==> src/rtl/branch_checkpoint_stack_pkg.sv <==
// Shared sizes and checkpoint types for the branch checkpoint stack.
package branch_checkpoint_stack_pkg;

    localparam int BRANCH_STACK_DEPTH = 4;
    localparam int PHYS_REG_SZ_R10K   = 64;

    typedef logic [BRANCH_STACK_DEPTH-1:0] branch_mask_t;

    typedef struct packed {
        logic                        valid;
        logic [PHYS_REG_SZ_R10K-1:0] snapshot;
        branch_mask_t                dep_mask;
    } checkpoint_t;

endpackage

==> src/rtl/branch_checkpoint_stack_psel.sv <==
// Lowest-index-first one-hot picker; grants nothing when no request is set.
module branch_checkpoint_stack_psel #(
    parameter int WIDTH = 4
) (
    input  logic [WIDTH-1:0] i_req,
    output logic [WIDTH-1:0] o_gnt
);

    logic [WIDTH:0] w_seen;

    assign w_seen[0] = 1'b0;

    for (genvar i = 0; i < WIDTH; i++) begin : g_pick
        assign w_seen[i+1] = w_seen[i] | i_req[i];
        assign o_gnt[i]    = i_req[i] & ~w_seen[i];
    end

endmodule

==> src/rtl/branch_checkpoint_stack.sv <==
// Free-list checkpoints for in-flight branches: allocate at dispatch, release on
// resolve, and on mispredict restore the snapshot and kill all younger dependents.
module branch_checkpoint_stack
    import branch_checkpoint_stack_pkg::*;
#(
    parameter int DEPTH     = BRANCH_STACK_DEPTH,
    parameter int PHYS_REGS = PHYS_REG_SZ_R10K
) (
    input  logic                         i_clock,
    input  logic                         i_reset,
    input  logic                         i_alloc_valid,
    input  logic [PHYS_REGS-1:0]         i_alloc_free_list,
    output logic                         o_alloc_ready,
    output logic [DEPTH-1:0]             o_alloc_tag,
    output logic [DEPTH-1:0]             o_branch_mask,
    input  logic                         i_resolve_valid,
    input  logic [DEPTH-1:0]             i_resolve_tag,
    input  logic                         i_resolve_mispredict,
    output logic                         o_restore_flag,
    output logic [PHYS_REGS-1:0]         o_free_list_restore,
    output logic [DEPTH-1:0]             o_squash_mask,
    output logic [$clog2(DEPTH+1)-1:0]   o_free_slots
);

    localparam int FS_W = $clog2(DEPTH+1);

    typedef struct packed {
        logic                 valid;
        logic [PHYS_REGS-1:0] snapshot;
        logic [DEPTH-1:0]     dep_mask;
    } entry_t;

    entry_t r_ent [DEPTH];
    entry_t w_nxt [DEPTH];

    logic [DEPTH-1:0]     w_valid;
    logic [DEPTH-1:0]     w_pick;
    logic                 w_tag_onehot;
    logic                 w_hit;
    logic                 w_restore;
    logic                 w_correct;
    logic                 w_alloc_fire;
    logic [DEPTH-1:0]     w_dependents;
    logic [DEPTH-1:0]     w_squash;
    logic [PHYS_REGS-1:0] w_snap;
    logic [FS_W-1:0]      w_free_cnt;

    for (genvar i = 0; i < DEPTH; i++) begin : g_valid
        assign w_valid[i] = r_ent[i].valid;
    end

    branch_checkpoint_stack_psel #(.WIDTH(DEPTH)) u_psel (
        .i_req (~w_valid),
        .o_gnt (w_pick)
    );

    assign o_alloc_tag   = w_pick;
    assign o_alloc_ready = |(~w_valid);
    assign o_branch_mask = w_valid;

    // Resolves naming a dead slot or more than one slot are dropped entirely.
    assign w_tag_onehot = (i_resolve_tag != '0) &&
                          ((i_resolve_tag & (i_resolve_tag - DEPTH'(1))) == '0);
    assign w_hit        = ~i_reset & i_resolve_valid & w_tag_onehot &
                          (|(i_resolve_tag & w_valid));
    assign w_restore    = w_hit & i_resolve_mispredict;
    assign w_correct    = w_hit & ~i_resolve_mispredict;

    always_comb begin
        w_dependents = '0;
        w_snap       = '0;
        for (int j = 0; j < DEPTH; j++) begin
            w_dependents[j] = r_ent[j].valid & (|(r_ent[j].dep_mask & i_resolve_tag));
            w_snap          = w_snap | (r_ent[j].snapshot & {PHYS_REGS{i_resolve_tag[j]}});
        end
    end

    always_comb begin
        w_squash = '0;
        if (w_restore)
            w_squash = i_resolve_tag | w_dependents;
        else if (w_correct)
            w_squash = i_resolve_tag;
    end

    assign o_restore_flag      = w_restore;
    assign o_free_list_restore = w_restore ? w_snap : '0;
    assign o_squash_mask       = w_squash;

    // An allocation alongside a mispredict is on the wrong path, so it never lands.
    assign w_alloc_fire = i_alloc_valid & o_alloc_ready & ~w_restore;

    always_comb begin
        for (int j = 0; j < DEPTH; j++) begin
            w_nxt[j]          = r_ent[j];
            w_nxt[j].dep_mask = r_ent[j].dep_mask & ~w_squash;
            if (w_squash[j])
                w_nxt[j].valid = 1'b0;
            if (w_alloc_fire && w_pick[j]) begin
                w_nxt[j].valid    = 1'b1;
                w_nxt[j].snapshot = i_alloc_free_list;
                w_nxt[j].dep_mask = w_valid & ~w_squash;
            end
        end
    end

    always_ff @(posedge i_clock) begin
        if (i_reset) begin
            for (int j = 0; j < DEPTH; j++)
                r_ent[j] <= '0;
        end else begin
            for (int j = 0; j < DEPTH; j++)
                r_ent[j] <= w_nxt[j];
        end
    end

    always_comb begin
        w_free_cnt = '0;
        for (int j = 0; j < DEPTH; j++)
            if (!w_valid[j])
                w_free_cnt = w_free_cnt + FS_W'(1);
    end

    assign o_free_slots = w_free_cnt;

endmodule

==> config.mk <==
export PLATFORM = asap7
export DESIGN_NAME = branch_checkpoint_stack
export DESIGN_NICKNAME = d
export VERILOG_FILES = /design/src/rtl/branch_checkpoint_stack_pkg.sv /design/src/rtl/branch_checkpoint_stack_psel.sv /design/src/rtl/branch_checkpoint_stack.sv
export SDC_FILE = /design/constraint.sdc
export NUM_CORES = 1
export LEC_CHECK = 0
export ABC_AREA = 1
export BUFFER_PORTS_ARGS = -buffer_cell BUFx2_ASAP7_75t_R
export CAP_MARGIN = 20
export CORE_MARGIN = 1
export CORE_UTILIZATION = 45
export CORNER = BC
export CTS_BUF_LIST = BUFx8_ASAP7_75t_R
export DETAILED_ROUTE_END_ITERATION = 6
export GPL_TIMING_DRIVEN = 0
export PLACE_DENSITY = 0.66
export SLEW_MARGIN = 5
export SYNTH_ARGS = -nofsm -noshare
export SYNTH_HDL_FRONTEND = slang
export SYNTH_SLANG_ARGS = --single-unit
==> constraint.sdc <==
# times in ps, capacitances in fF
create_clock -name i_clock -period 410 [get_ports i_clock]
set_input_delay 82 -clock i_clock [delete_from_list [all_inputs] [get_ports i_clock]]
set_output_delay 82 -clock i_clock [all_outputs]
set_load 2 [all_outputs]
==> results of run 1 <==
-- path summary, 6_finish.rpt --
check / startpoint / end / cells past startpoint
max: r_ent[0][68] / o_free_list_restore[32] / 11
max reg2reg: r_ent[0][68] / r_ent[1][39] / 11
min reg2reg: r_ent[3][2] / r_ent[3][2] / 1
min: r_ent[3][2] / r_ent[3][2] / 1
-- power by group --
group          switching [W]  internal (W)
clock               0.000374      0.000480
combinational       0.000256      0.000151
sequential         0.0000217       0.00106
-- metrics by stage --
step | total power (W) | worst slack [ps]
2_1_floorplan | 0.00143 | 85.7
3_3_place_gp | 0.00152 | 31.8
3_5_place_dp | 0.00152 | 32.6
4_1_cts | 0.00235 | 8.03
5_1_grt | 0.00240 | 0.214
6_report | 0.00235 | 13.4
-- critical path, cell delays in order (launching register included) --
cell,delay (ps)
DFFHQNx1,42
BUFx6f,19
INVx6,7
NAND2x1,7
AND2x2,18
NAND2x2,9
NAND3x2,26
INVx1,18
BUFx2,31
BUFx2,31
OA21x2,19
BUFx2,16
-- area by class of cell --
class / count / area share
multi-input cells: 1073 / 0.484
plain buffers: 130 / 0.0458
flip-flops and latches: 272 / 0.338
well taps: 158 / 0.0197
clock inverters: 13 / 0.00267
repair buffers: 149 / 0.0463
inverters: 162 / 0.0310
clock buffers: 43 / 0.0321
-- logic make-up (layout without fill, tap and decap cells) --
kind of cell | count (synthesis) | after routing | synth area share
flops | 272 | 272 | 0.376
compound gates | 493 | 493 | 0.281
xor+xnor | 2 | 2 | 0.00159
simple gates | 577 | 577 | 0.255
fa+ha+maj | 1 | 1 | 0.000623
buf+inv | 292 | 497 | 0.0852
-- cell usage after synthesis, drive strengths merged --
master  count
OAI22      59
AO22       73
XOR2        1
XNOR2       1
NAND2      10
MAJ         1
OAI21     274
BUF       130
NAND3       6
DFFHQN    272
AOI21      17
AND2      121
OA21       68
INV       162
NOR2      439
AND3        1
AO21        2
-- metal layers --
layer,global-route usage,wire length [um]
M6,0,0
M3,0.241,2660
M4,0.0309,495
M2,0.279,2210
M5,0.0219,143
M7,0,0
-- what timing repair did --
| action | CTS | global route |
|---|---|---|
| gates resized for setup | 0 | 4 |
| setup buffers | 0 | 0 |
| setup endpoints to repair | 0 | 48 |
| endpoints found under the hold margin | 0 | 0 |
==> metrics.yaml, run 1 <==
run_status: "finished clean"
avgSynthCellArea_um2: 0.129
hold_slack_ps: 38.2
syn_area_um2: 211
reg2reg_setup_slack_ps: 150
finalSetupViolCount: 0
period_share: 0.967
max_cap_violations: 0
hpwl_um: 3780
via_per_inst: 7.37
drt_iter0_drc: 122
maxSlewHeadroom: 0.725
cp.arrival_ps: 315
cellPowerDensity_nw_per_um2: 10000
die_w_um: 23.6
regMostFlops: "r_ent"
tightest_slew_ps: 88.1
synth_seq_area_share: 0.376
cts_htree_levels: 2
clockBufferDepth: 3
routabilityCongestion: 0.553
startpoint_type: "flip-flop"
placed_cells: 1944
yosys.area.top_type_share: 0.376
largest_register_ffs: 272
syn_inst: 1637
hold_class: "reg -> reg"
final.setup.tns_ps: 0
start_util: 0.457
ir_worst_vdd_mv: 3.96
core-area_um2: 461
die_y_um: 23.6
drc: 0
multi_input_comb_area_um2: 114
crit_type: "reg -> out"
final_common_cell: "NOR2x1"
p_leak_nw: 140
final_cells: 2000
first_pass_iters: 4
die_area_um2: 559
syn_to_final_growth_pct: 11.2
period_needed_ps: 397
cp_max_fo: 10
grtUsageTotal: 0.118
grt_pass1_vias: 13800
finClkSkew_ps: 3.70
nets: 1895
hold_violations: 0
cts_sinks: 272
regArea_um2: 79.3
cts_tree: "built"
yosysUniqueCellTypes: 30
final_cell_mix: "NOR2x1, OAI21x1, DFFHQNx1, BUFx2, INVx1"
row_count: 79
portBuffers: 149
drive_above_1_share: 0.309
routed_wl_um: 5500
wl_per_cell_um: 2.75
syn_nets: 1710
dr_total_vias: 14731
fillers: 2441
cp-end-kind: "output pin"
synth.area.top_cells: "DFFHQNx1, NOR2x1, OAI21x1"
pin_count: 154
synth_warnings: 1
clock.fmax_ghz: 2.52
ctsHoldBuffers: 0
clock_latency_ps: 62
cts_buffers: 34
top_regs: "r_ent: 272 flops"
synth_seq_cells: 272
diodes: 0
grt_pass1_wl_um: 8090
placed_cell_area_um2: 226
yosys.area.top_type: "DFFHQNx1"
crit_required_ps: 328
final_core_util: 0.509
fin_area_um2: 234
maxSlewViolCount: 0
ant_nets: 0
clk_pin_slew_ps: 12
cts-root-buf: "BUFx8"
rsz0062_at_grt: "false"
grt_max_degree: 12
grt_overflow: 0
Power figures use the tool's default switching activity.
==> run 2: changes to the inputs <==
--- a/config.mk
+++ b/config.mk
@@ -18,4 +18,6 @@
 export SLEW_MARGIN = 5
 export SYNTH_ARGS = -nofsm -noshare
 export SYNTH_HDL_FRONTEND = slang
+export SYNTH_HIERARCHICAL = 1
+export SYNTH_MINIMUM_KEEP_SIZE = 0
 export SYNTH_SLANG_ARGS = --single-unit
==> metrics.yaml, run 2 <==
synth.area.top_cells: "DFFHQNx1, NAND3x1, AOI21x1"
finalSetupViolCount: 0
regArea_um2: 79.3
worst_hold_path.num_cells: 3
power_w: 0.00235
max_cap_violations: 0
critPathTopFamily: "buffers and inverters"
crit_top_cell: "BUFx2"
cts-root-buf: "BUFx8"
ant_nets: 0
grt_pass1_wl_um: 9630
nets: 2104
run_status: "finished clean"
tightest_slew_ps: 68.0
finClkSkew_ps: 4.30
path_buf_inv: 4
final_common_cell: "INVx1"
cts_buffers: 35
synth_most_common_cell: "AOI21x1"
cp_cell_sequence: "OAI22x1, NOR2x1, INVx1, NAND2x1, NOR2x1, BUFx2, BUFx2, OA21x2, BUFx2"
maxSlewViolCount: 0
yosys.area.top_type_share: 0.314
largest_register_ffs: 272
die_y_um: 25.7
slowest_delay_ps: 62
period_share: 0.958
synth_compound_area_frac: 0.353
clock.fmax_ghz: 2.55
crit_type: "reg -> out"
die_area_um2: 660
via_per_inst: 8.08
grt_max_degree: 12
reg2reg_depth: 7
multi_input_comb_area_um2: 138
yosys.area.top_type: "DFFHQNx1"
cp_max_fo: 10
synth_warnings: 33
cp_num_cells: 9
regMostFlops: "r_ent"
yosysUniqueCellTypes: 25
synth_seq_cells: 272
final.setup.tns_ps: 0
routed_wl_um: 6620
ir_worst_vdd_mv: 2.49
synth_xor_area_frac: 0.00254
clockBufferDepth: 3
synth-adder-area-share: 0.000520
drt_iter0_drc: 271
routabilityCongestion: 0.566
grt_pass1_vias: 16062
drc: 0
die_w_um: 25.7
cp-end-kind: "output pin"
yosys.area_share.simple: 0.191
start_util: 0.454
cts_tree: "built"
cellPowerDensity_nw_per_um2: 8630
row_count: 87
synth_seq_area_share: 0.314
wl_per_cell_um: 2.98
ys.flop_type: "DFFHQNx1"
crit_path_top_delay_cell: "DFFHQNx1"
cp.arrival_ps: 311
hpwl_um: 4670
top_regs: "r_ent: 272 flops"
dr_total_vias: 17980
core-area_um2: 556
portBuffers: 86
p_leak_nw: 165
cts_resized: 0
crit_required_ps: 328
maxSlewHeadroom: 0.787
fillers: 2852
period_needed_ps: 393
avgSynthCellArea_um2: 0.132
syn_inst: 1908
hold_violations: 0
clk_pin_slew_ps: 12
first_pass_iters: 4
cts_sinks: 272
synth_comb_area_leader: "compound AO/OA/AOI/OAI gates"
post-cts-setup-buffers: 0
drive_above_1_share: 0.232
startpoint_type: "flip-flop"
syn_nets: 1981
async_reset_ff_frac: 0
final_cell_mix: "INVx1, BUFx2, AOI21x1, OAI21x1, DFFHQNx1"
clock_latency_ps: 64
ctsHoldBuffers: 0
grtUsageTotal: 0.118
hold_class: "reg -> reg"
pin_count: 154
syn_area_um2: 252
synth_common_cells: "AOI21x1, INVx1, OAI21x1"
grt_overflow: 0
diodes: 0
syn_to_final_growth_pct: 7.85
cts_htree_levels: 2
rsz0062_at_grt: "false"
==> run 2: cell type report <==
type | instances | area share
inverter | 289 | 0.0469
timing repair buffer | 86 | 0.0230
sequential | 272 | 0.291
buffer | 260 | 0.0814
multi-input combinational | 1087 | 0.508
clock inverter | 13 | 0.00225
clock buffer | 45 | 0.0289
tap | 174 | 0.0186
==> run 2: cells by family after synthesis <==
group	after synthesis
xor gates and xnor gates	4
AOI/OAI and AO/OA	757
buffers and inverters	549
DFF	272
and+or+nand+nor	325
adders and majority gates	1
==> run 2: stage by stage <==
| stage | utilization | hold WS, ps | setup slack, ps | instance area (um^2) | cells |
|---|---|---|---|---|---|
| global placement | 0.475 | 42.6 | 34.3 | 264 | 2168 |
| finish | 0.490 | 43.3 | 17.4 | 272 | 2226 |
| floorplan | - | 41.9 | 94.0 | 252 | 1908 |
| detailed placement | 0.475 | 43.0 | 34.8 | 264 | 2168 |
| global route | 0.490 | 42.1 | 8.41 | 272 | 2226 |
| CTS | 0.490 | 41.5 | 17.8 | 272 | 2226 |
==> run 2: worst paths after layout <==
| path | from | endpoint | slack (ps) |
|---|---|---|---|
| worst max-delay path | r_ent[0][68] | o_free_list_restore[57] | 17 |
| worst min-delay path | r_ent[3][26] | r_ent[3][26] | 43 |
| worst max register to register | r_ent[0][68] | r_ent[1][57] | 133 |
| worst min register to register | r_ent[3][26] | r_ent[3][26] | 43 |
==> run 2: routing by layer <==
metal	vias to the layer above	wire length, um	share of wire	GRT usage
M7	-	0	0	0
M6	0	0	0	0
M5	0	121	0.018	0.0177
M4	140	652	0.098	0.0362
M3	1057	3220	0.49	0.241
M2	10184	2630	0.40	0.279
M1	6599	-	-	-
==> run 2: tightest hold or removal path, delay by kind of cell, from the launching register on <==
family | cells | cell delay, ps
AO/OA/AOI/OAI | 2 | 12
buffers and inverters | 1 | 8
flip-flops | 1 | 35
==> run 2: report_power, final <==
part / total, W / switching [W] / internal [W]
Combinational: 0.000416 / 0.000299 / 0.000116
Clock: 0.000883 / 0.000382 / 0.000501
Sequential: 0.00105 / 0.00000912 / 0.00104
Total: 0.00235 / 0.000690 / 0.00166
==> run 3: changes to the inputs <==
--- a/config.mk
+++ b/config.mk
@@ -5,7 +5,7 @@
 export SDC_FILE = /design/constraint.sdc
 export NUM_CORES = 1
 export LEC_CHECK = 0
-export ABC_AREA = 1
+export ABC_AREA = 0
 export BUFFER_PORTS_ARGS = -buffer_cell BUFx2_ASAP7_75t_R
 export CAP_MARGIN = 20
 export CORE_MARGIN = 1
==> metrics.yaml, run 3 <==
portBuffers: 148
syn_nets: 1573
cts-root-buf: "BUFx8"
ctsHoldBuffers: 0
wl_per_cell_um: 3.00
async_reset_ff_frac: 0
regMostFlops: "r_ent"
pin_count: 154
die_w_um: 22.7
final.setup.tns_ps: 0
synth_seq_area_share: 0.413
avgSynthCellArea_um2: 0.128
synth.area.top_cells: "DFFHQNx1, OA211x2, OR3x1"
synth_common_cells: "INVx1, DFFHQNx1, OA211x2"
cp-end-kind: "output pin"
regArea_um2: 79.3
rsz0062_at_grt: "false"
grt_max_degree: 16
diodes: 0
tightest_slew_ps: 69.8
yosysUniqueCellTypes: 27
finalSetupViolCount: 0
yosys.area_share.simple: 0.135
synth_comb_area_leader: "compound AO/OA/AOI/OAI gates"
path_buf_inv: 6
use_m2: 0.310
yosys.area.top_type_share: 0.413
slowest_delay_ps: 46
synth_most_common_cell: "INVx1"
syn_area_um2: 192
p_leak_nw: 143
die_area_um2: 513
clk_pin_slew_ps: 12
synth-adder-area-share: 0.000683
clock.fmax_ghz: 2.51
drt_iter0_drc: 401
ir_worst_vdd_mv: 3.51
grt_pass1_wl_um: 8010
clock_latency_ps: 66
syn_to_final_growth_pct: 11.8
fillers: 2262
grtUsageTotal: 0.127
cts_resized: 0
cts_htree_levels: 1
grt-busiest-layer: "M2"
grt_use_m3: 0.253
run_status: "finished clean"
startpoint_type: "flip-flop"
finClkSkew_ps: 3.99
start_util: 0.454
synth_compound_area_frac: 0.310
via_per_inst: 8.36
row_count: 76
ant_nets: 0
grt_overflow: 0
grt_util_m4: 0.0295
final_common_cell: "INVx1"
largest_register_ffs: 272
cellPowerDensity_nw_per_um2: 10000
finalWorstSetupSlack_ps: 12.3
final_cell_mix: "INVx1, DFFHQNx1, OA211x2, OR3x1, BUFx2"
ys.flop_type: "DFFHQNx1"
clockBufferDepth: 3
crit_required_ps: 328
post-cts-setup-buffers: 0
cts_sinks: 272
yosys.area.top_type: "DFFHQNx1"
synth_seq_cells: 272
top_regs: "r_ent: 272 flops"
period_share: 0.970
synth_warnings: 33
cts_buffers: 31
crit_path_top_delay_cell: "DFFHQNx1"
core-area_um2: 423
maxSlewViolCount: 0
hold_violations: 0
first_pass_iters: 4
hpwl_um: 3740
syn_inst: 1500
multi_input_comb_area_um2: 86.3
synth_xor_area_frac: 0.00418
drive_above_1_share: 0.426
crit_type: "reg -> out"
cp_cell_sequence: "BUFx3, INVx2, AO22x1, OA211x2, BUFx6f, BUFx3, BUFx2, OA21x2, BUFx2"
routed_wl_um: 5560
cts_tree: "built"
nets: 1754
period_needed_ps: 398
cp.arrival_ps: 316
dr_total_vias: 15516
dp_slack_ps: 28.9
critPathTopFamily: "buffers and inverters"
cp_max_fo: 10
max_cap_violations: 0
grt_pass1_vias: 13604
routabilityCongestion: 0.578
reg2reg_setup_slack_ps: 155
drc: 0
die_y_um: 22.7
maxSlewHeadroom: 0.782
hold_class: "in -> reg"
run 3: changes by cell type in the layout (fill, tap and decap cells not counted), sizes merged, moves of 9 or more:
cell    before  now
AOI21      285    4
OAI21      273    0
NAND3      269    4
OA211        0  259
OR3          1  257
BUF        391  351
NAND2       29    0
NOR2        25    7
AOI211       0   12
OA21        68   80
AND2         0   11
INV        302  293
run 3: final timing paths:
path	startpoint	end	cells after the start
worst max-delay path	r_ent[0][68]	o_free_list_restore[2]	9
worst min-delay path	i_reset	r_ent[3][0]	3
worst max register to register	r_ent[1][68]	r_ent[0][57]	9
worst min register to register	r_ent[2][1]	r_ent[2][1]	2
run 3: per-stage QoR:
step / cells / hold slack, ps / util / power (W) / area, um^2
2_1_floorplan: 1500 / 44.8 / - / 0.00131 / 192
3_3_place_gp: 1800 / 45.5 / 0.490 / 0.00138 / 207
3_5_place_dp: 1800 / 46.4 / 0.490 / 0.00138 / 207
4_1_cts: 1855 / 40.7 / 0.507 / 0.00214 / 215
5_1_grt: 1855 / 43.8 / 0.507 / 0.00219 / 215
6_report: 1855 / 44.3 / 0.507 / 0.00215 / 215
run 3: report_power, final:
part	total [W]	leakage, nW	switching [W]	internal, W
Sequential	0.00108	44.5	0.0000130	0.00106
Clock	0.000798	6.14	0.000371	0.000427
Combinational	0.000273	92.3	0.000147	0.000126
run 3: cells by family after synthesis:
group | Yosys count
compound gates | 498
xor+xnor | 5
fa+ha+maj | 1
buf+inv | 441
flops | 272
simple gates | 283
run 3: layout make-up:
class,instances,area share
flip-flops and latches,272,0.369
inverters,276,0.0563
clock inverters,17,0.00380
multi-input cells,787,0.402
clock buffers,38,0.0310
plain buffers,165,0.0667
repair buffers,148,0.0503
well taps,152,0.0206
run 3: routing by layer:
metal  vias up  wire (um)
M4         168        665
M5           5        157
M1        5615          -
M2        8493       2130
M3        1235       2600
M7           -          0
M6           0          0
run 3: worst register-to-register path: cells and delay by family, from the launching register on:
family / cells / stage delay (ps)
AO/OA/AOI/OAI: 1 / 29
buffers and inverters: 4 / 95
flip-flops: 1 / 45
AND/OR/NAND/NOR: 4 / 83
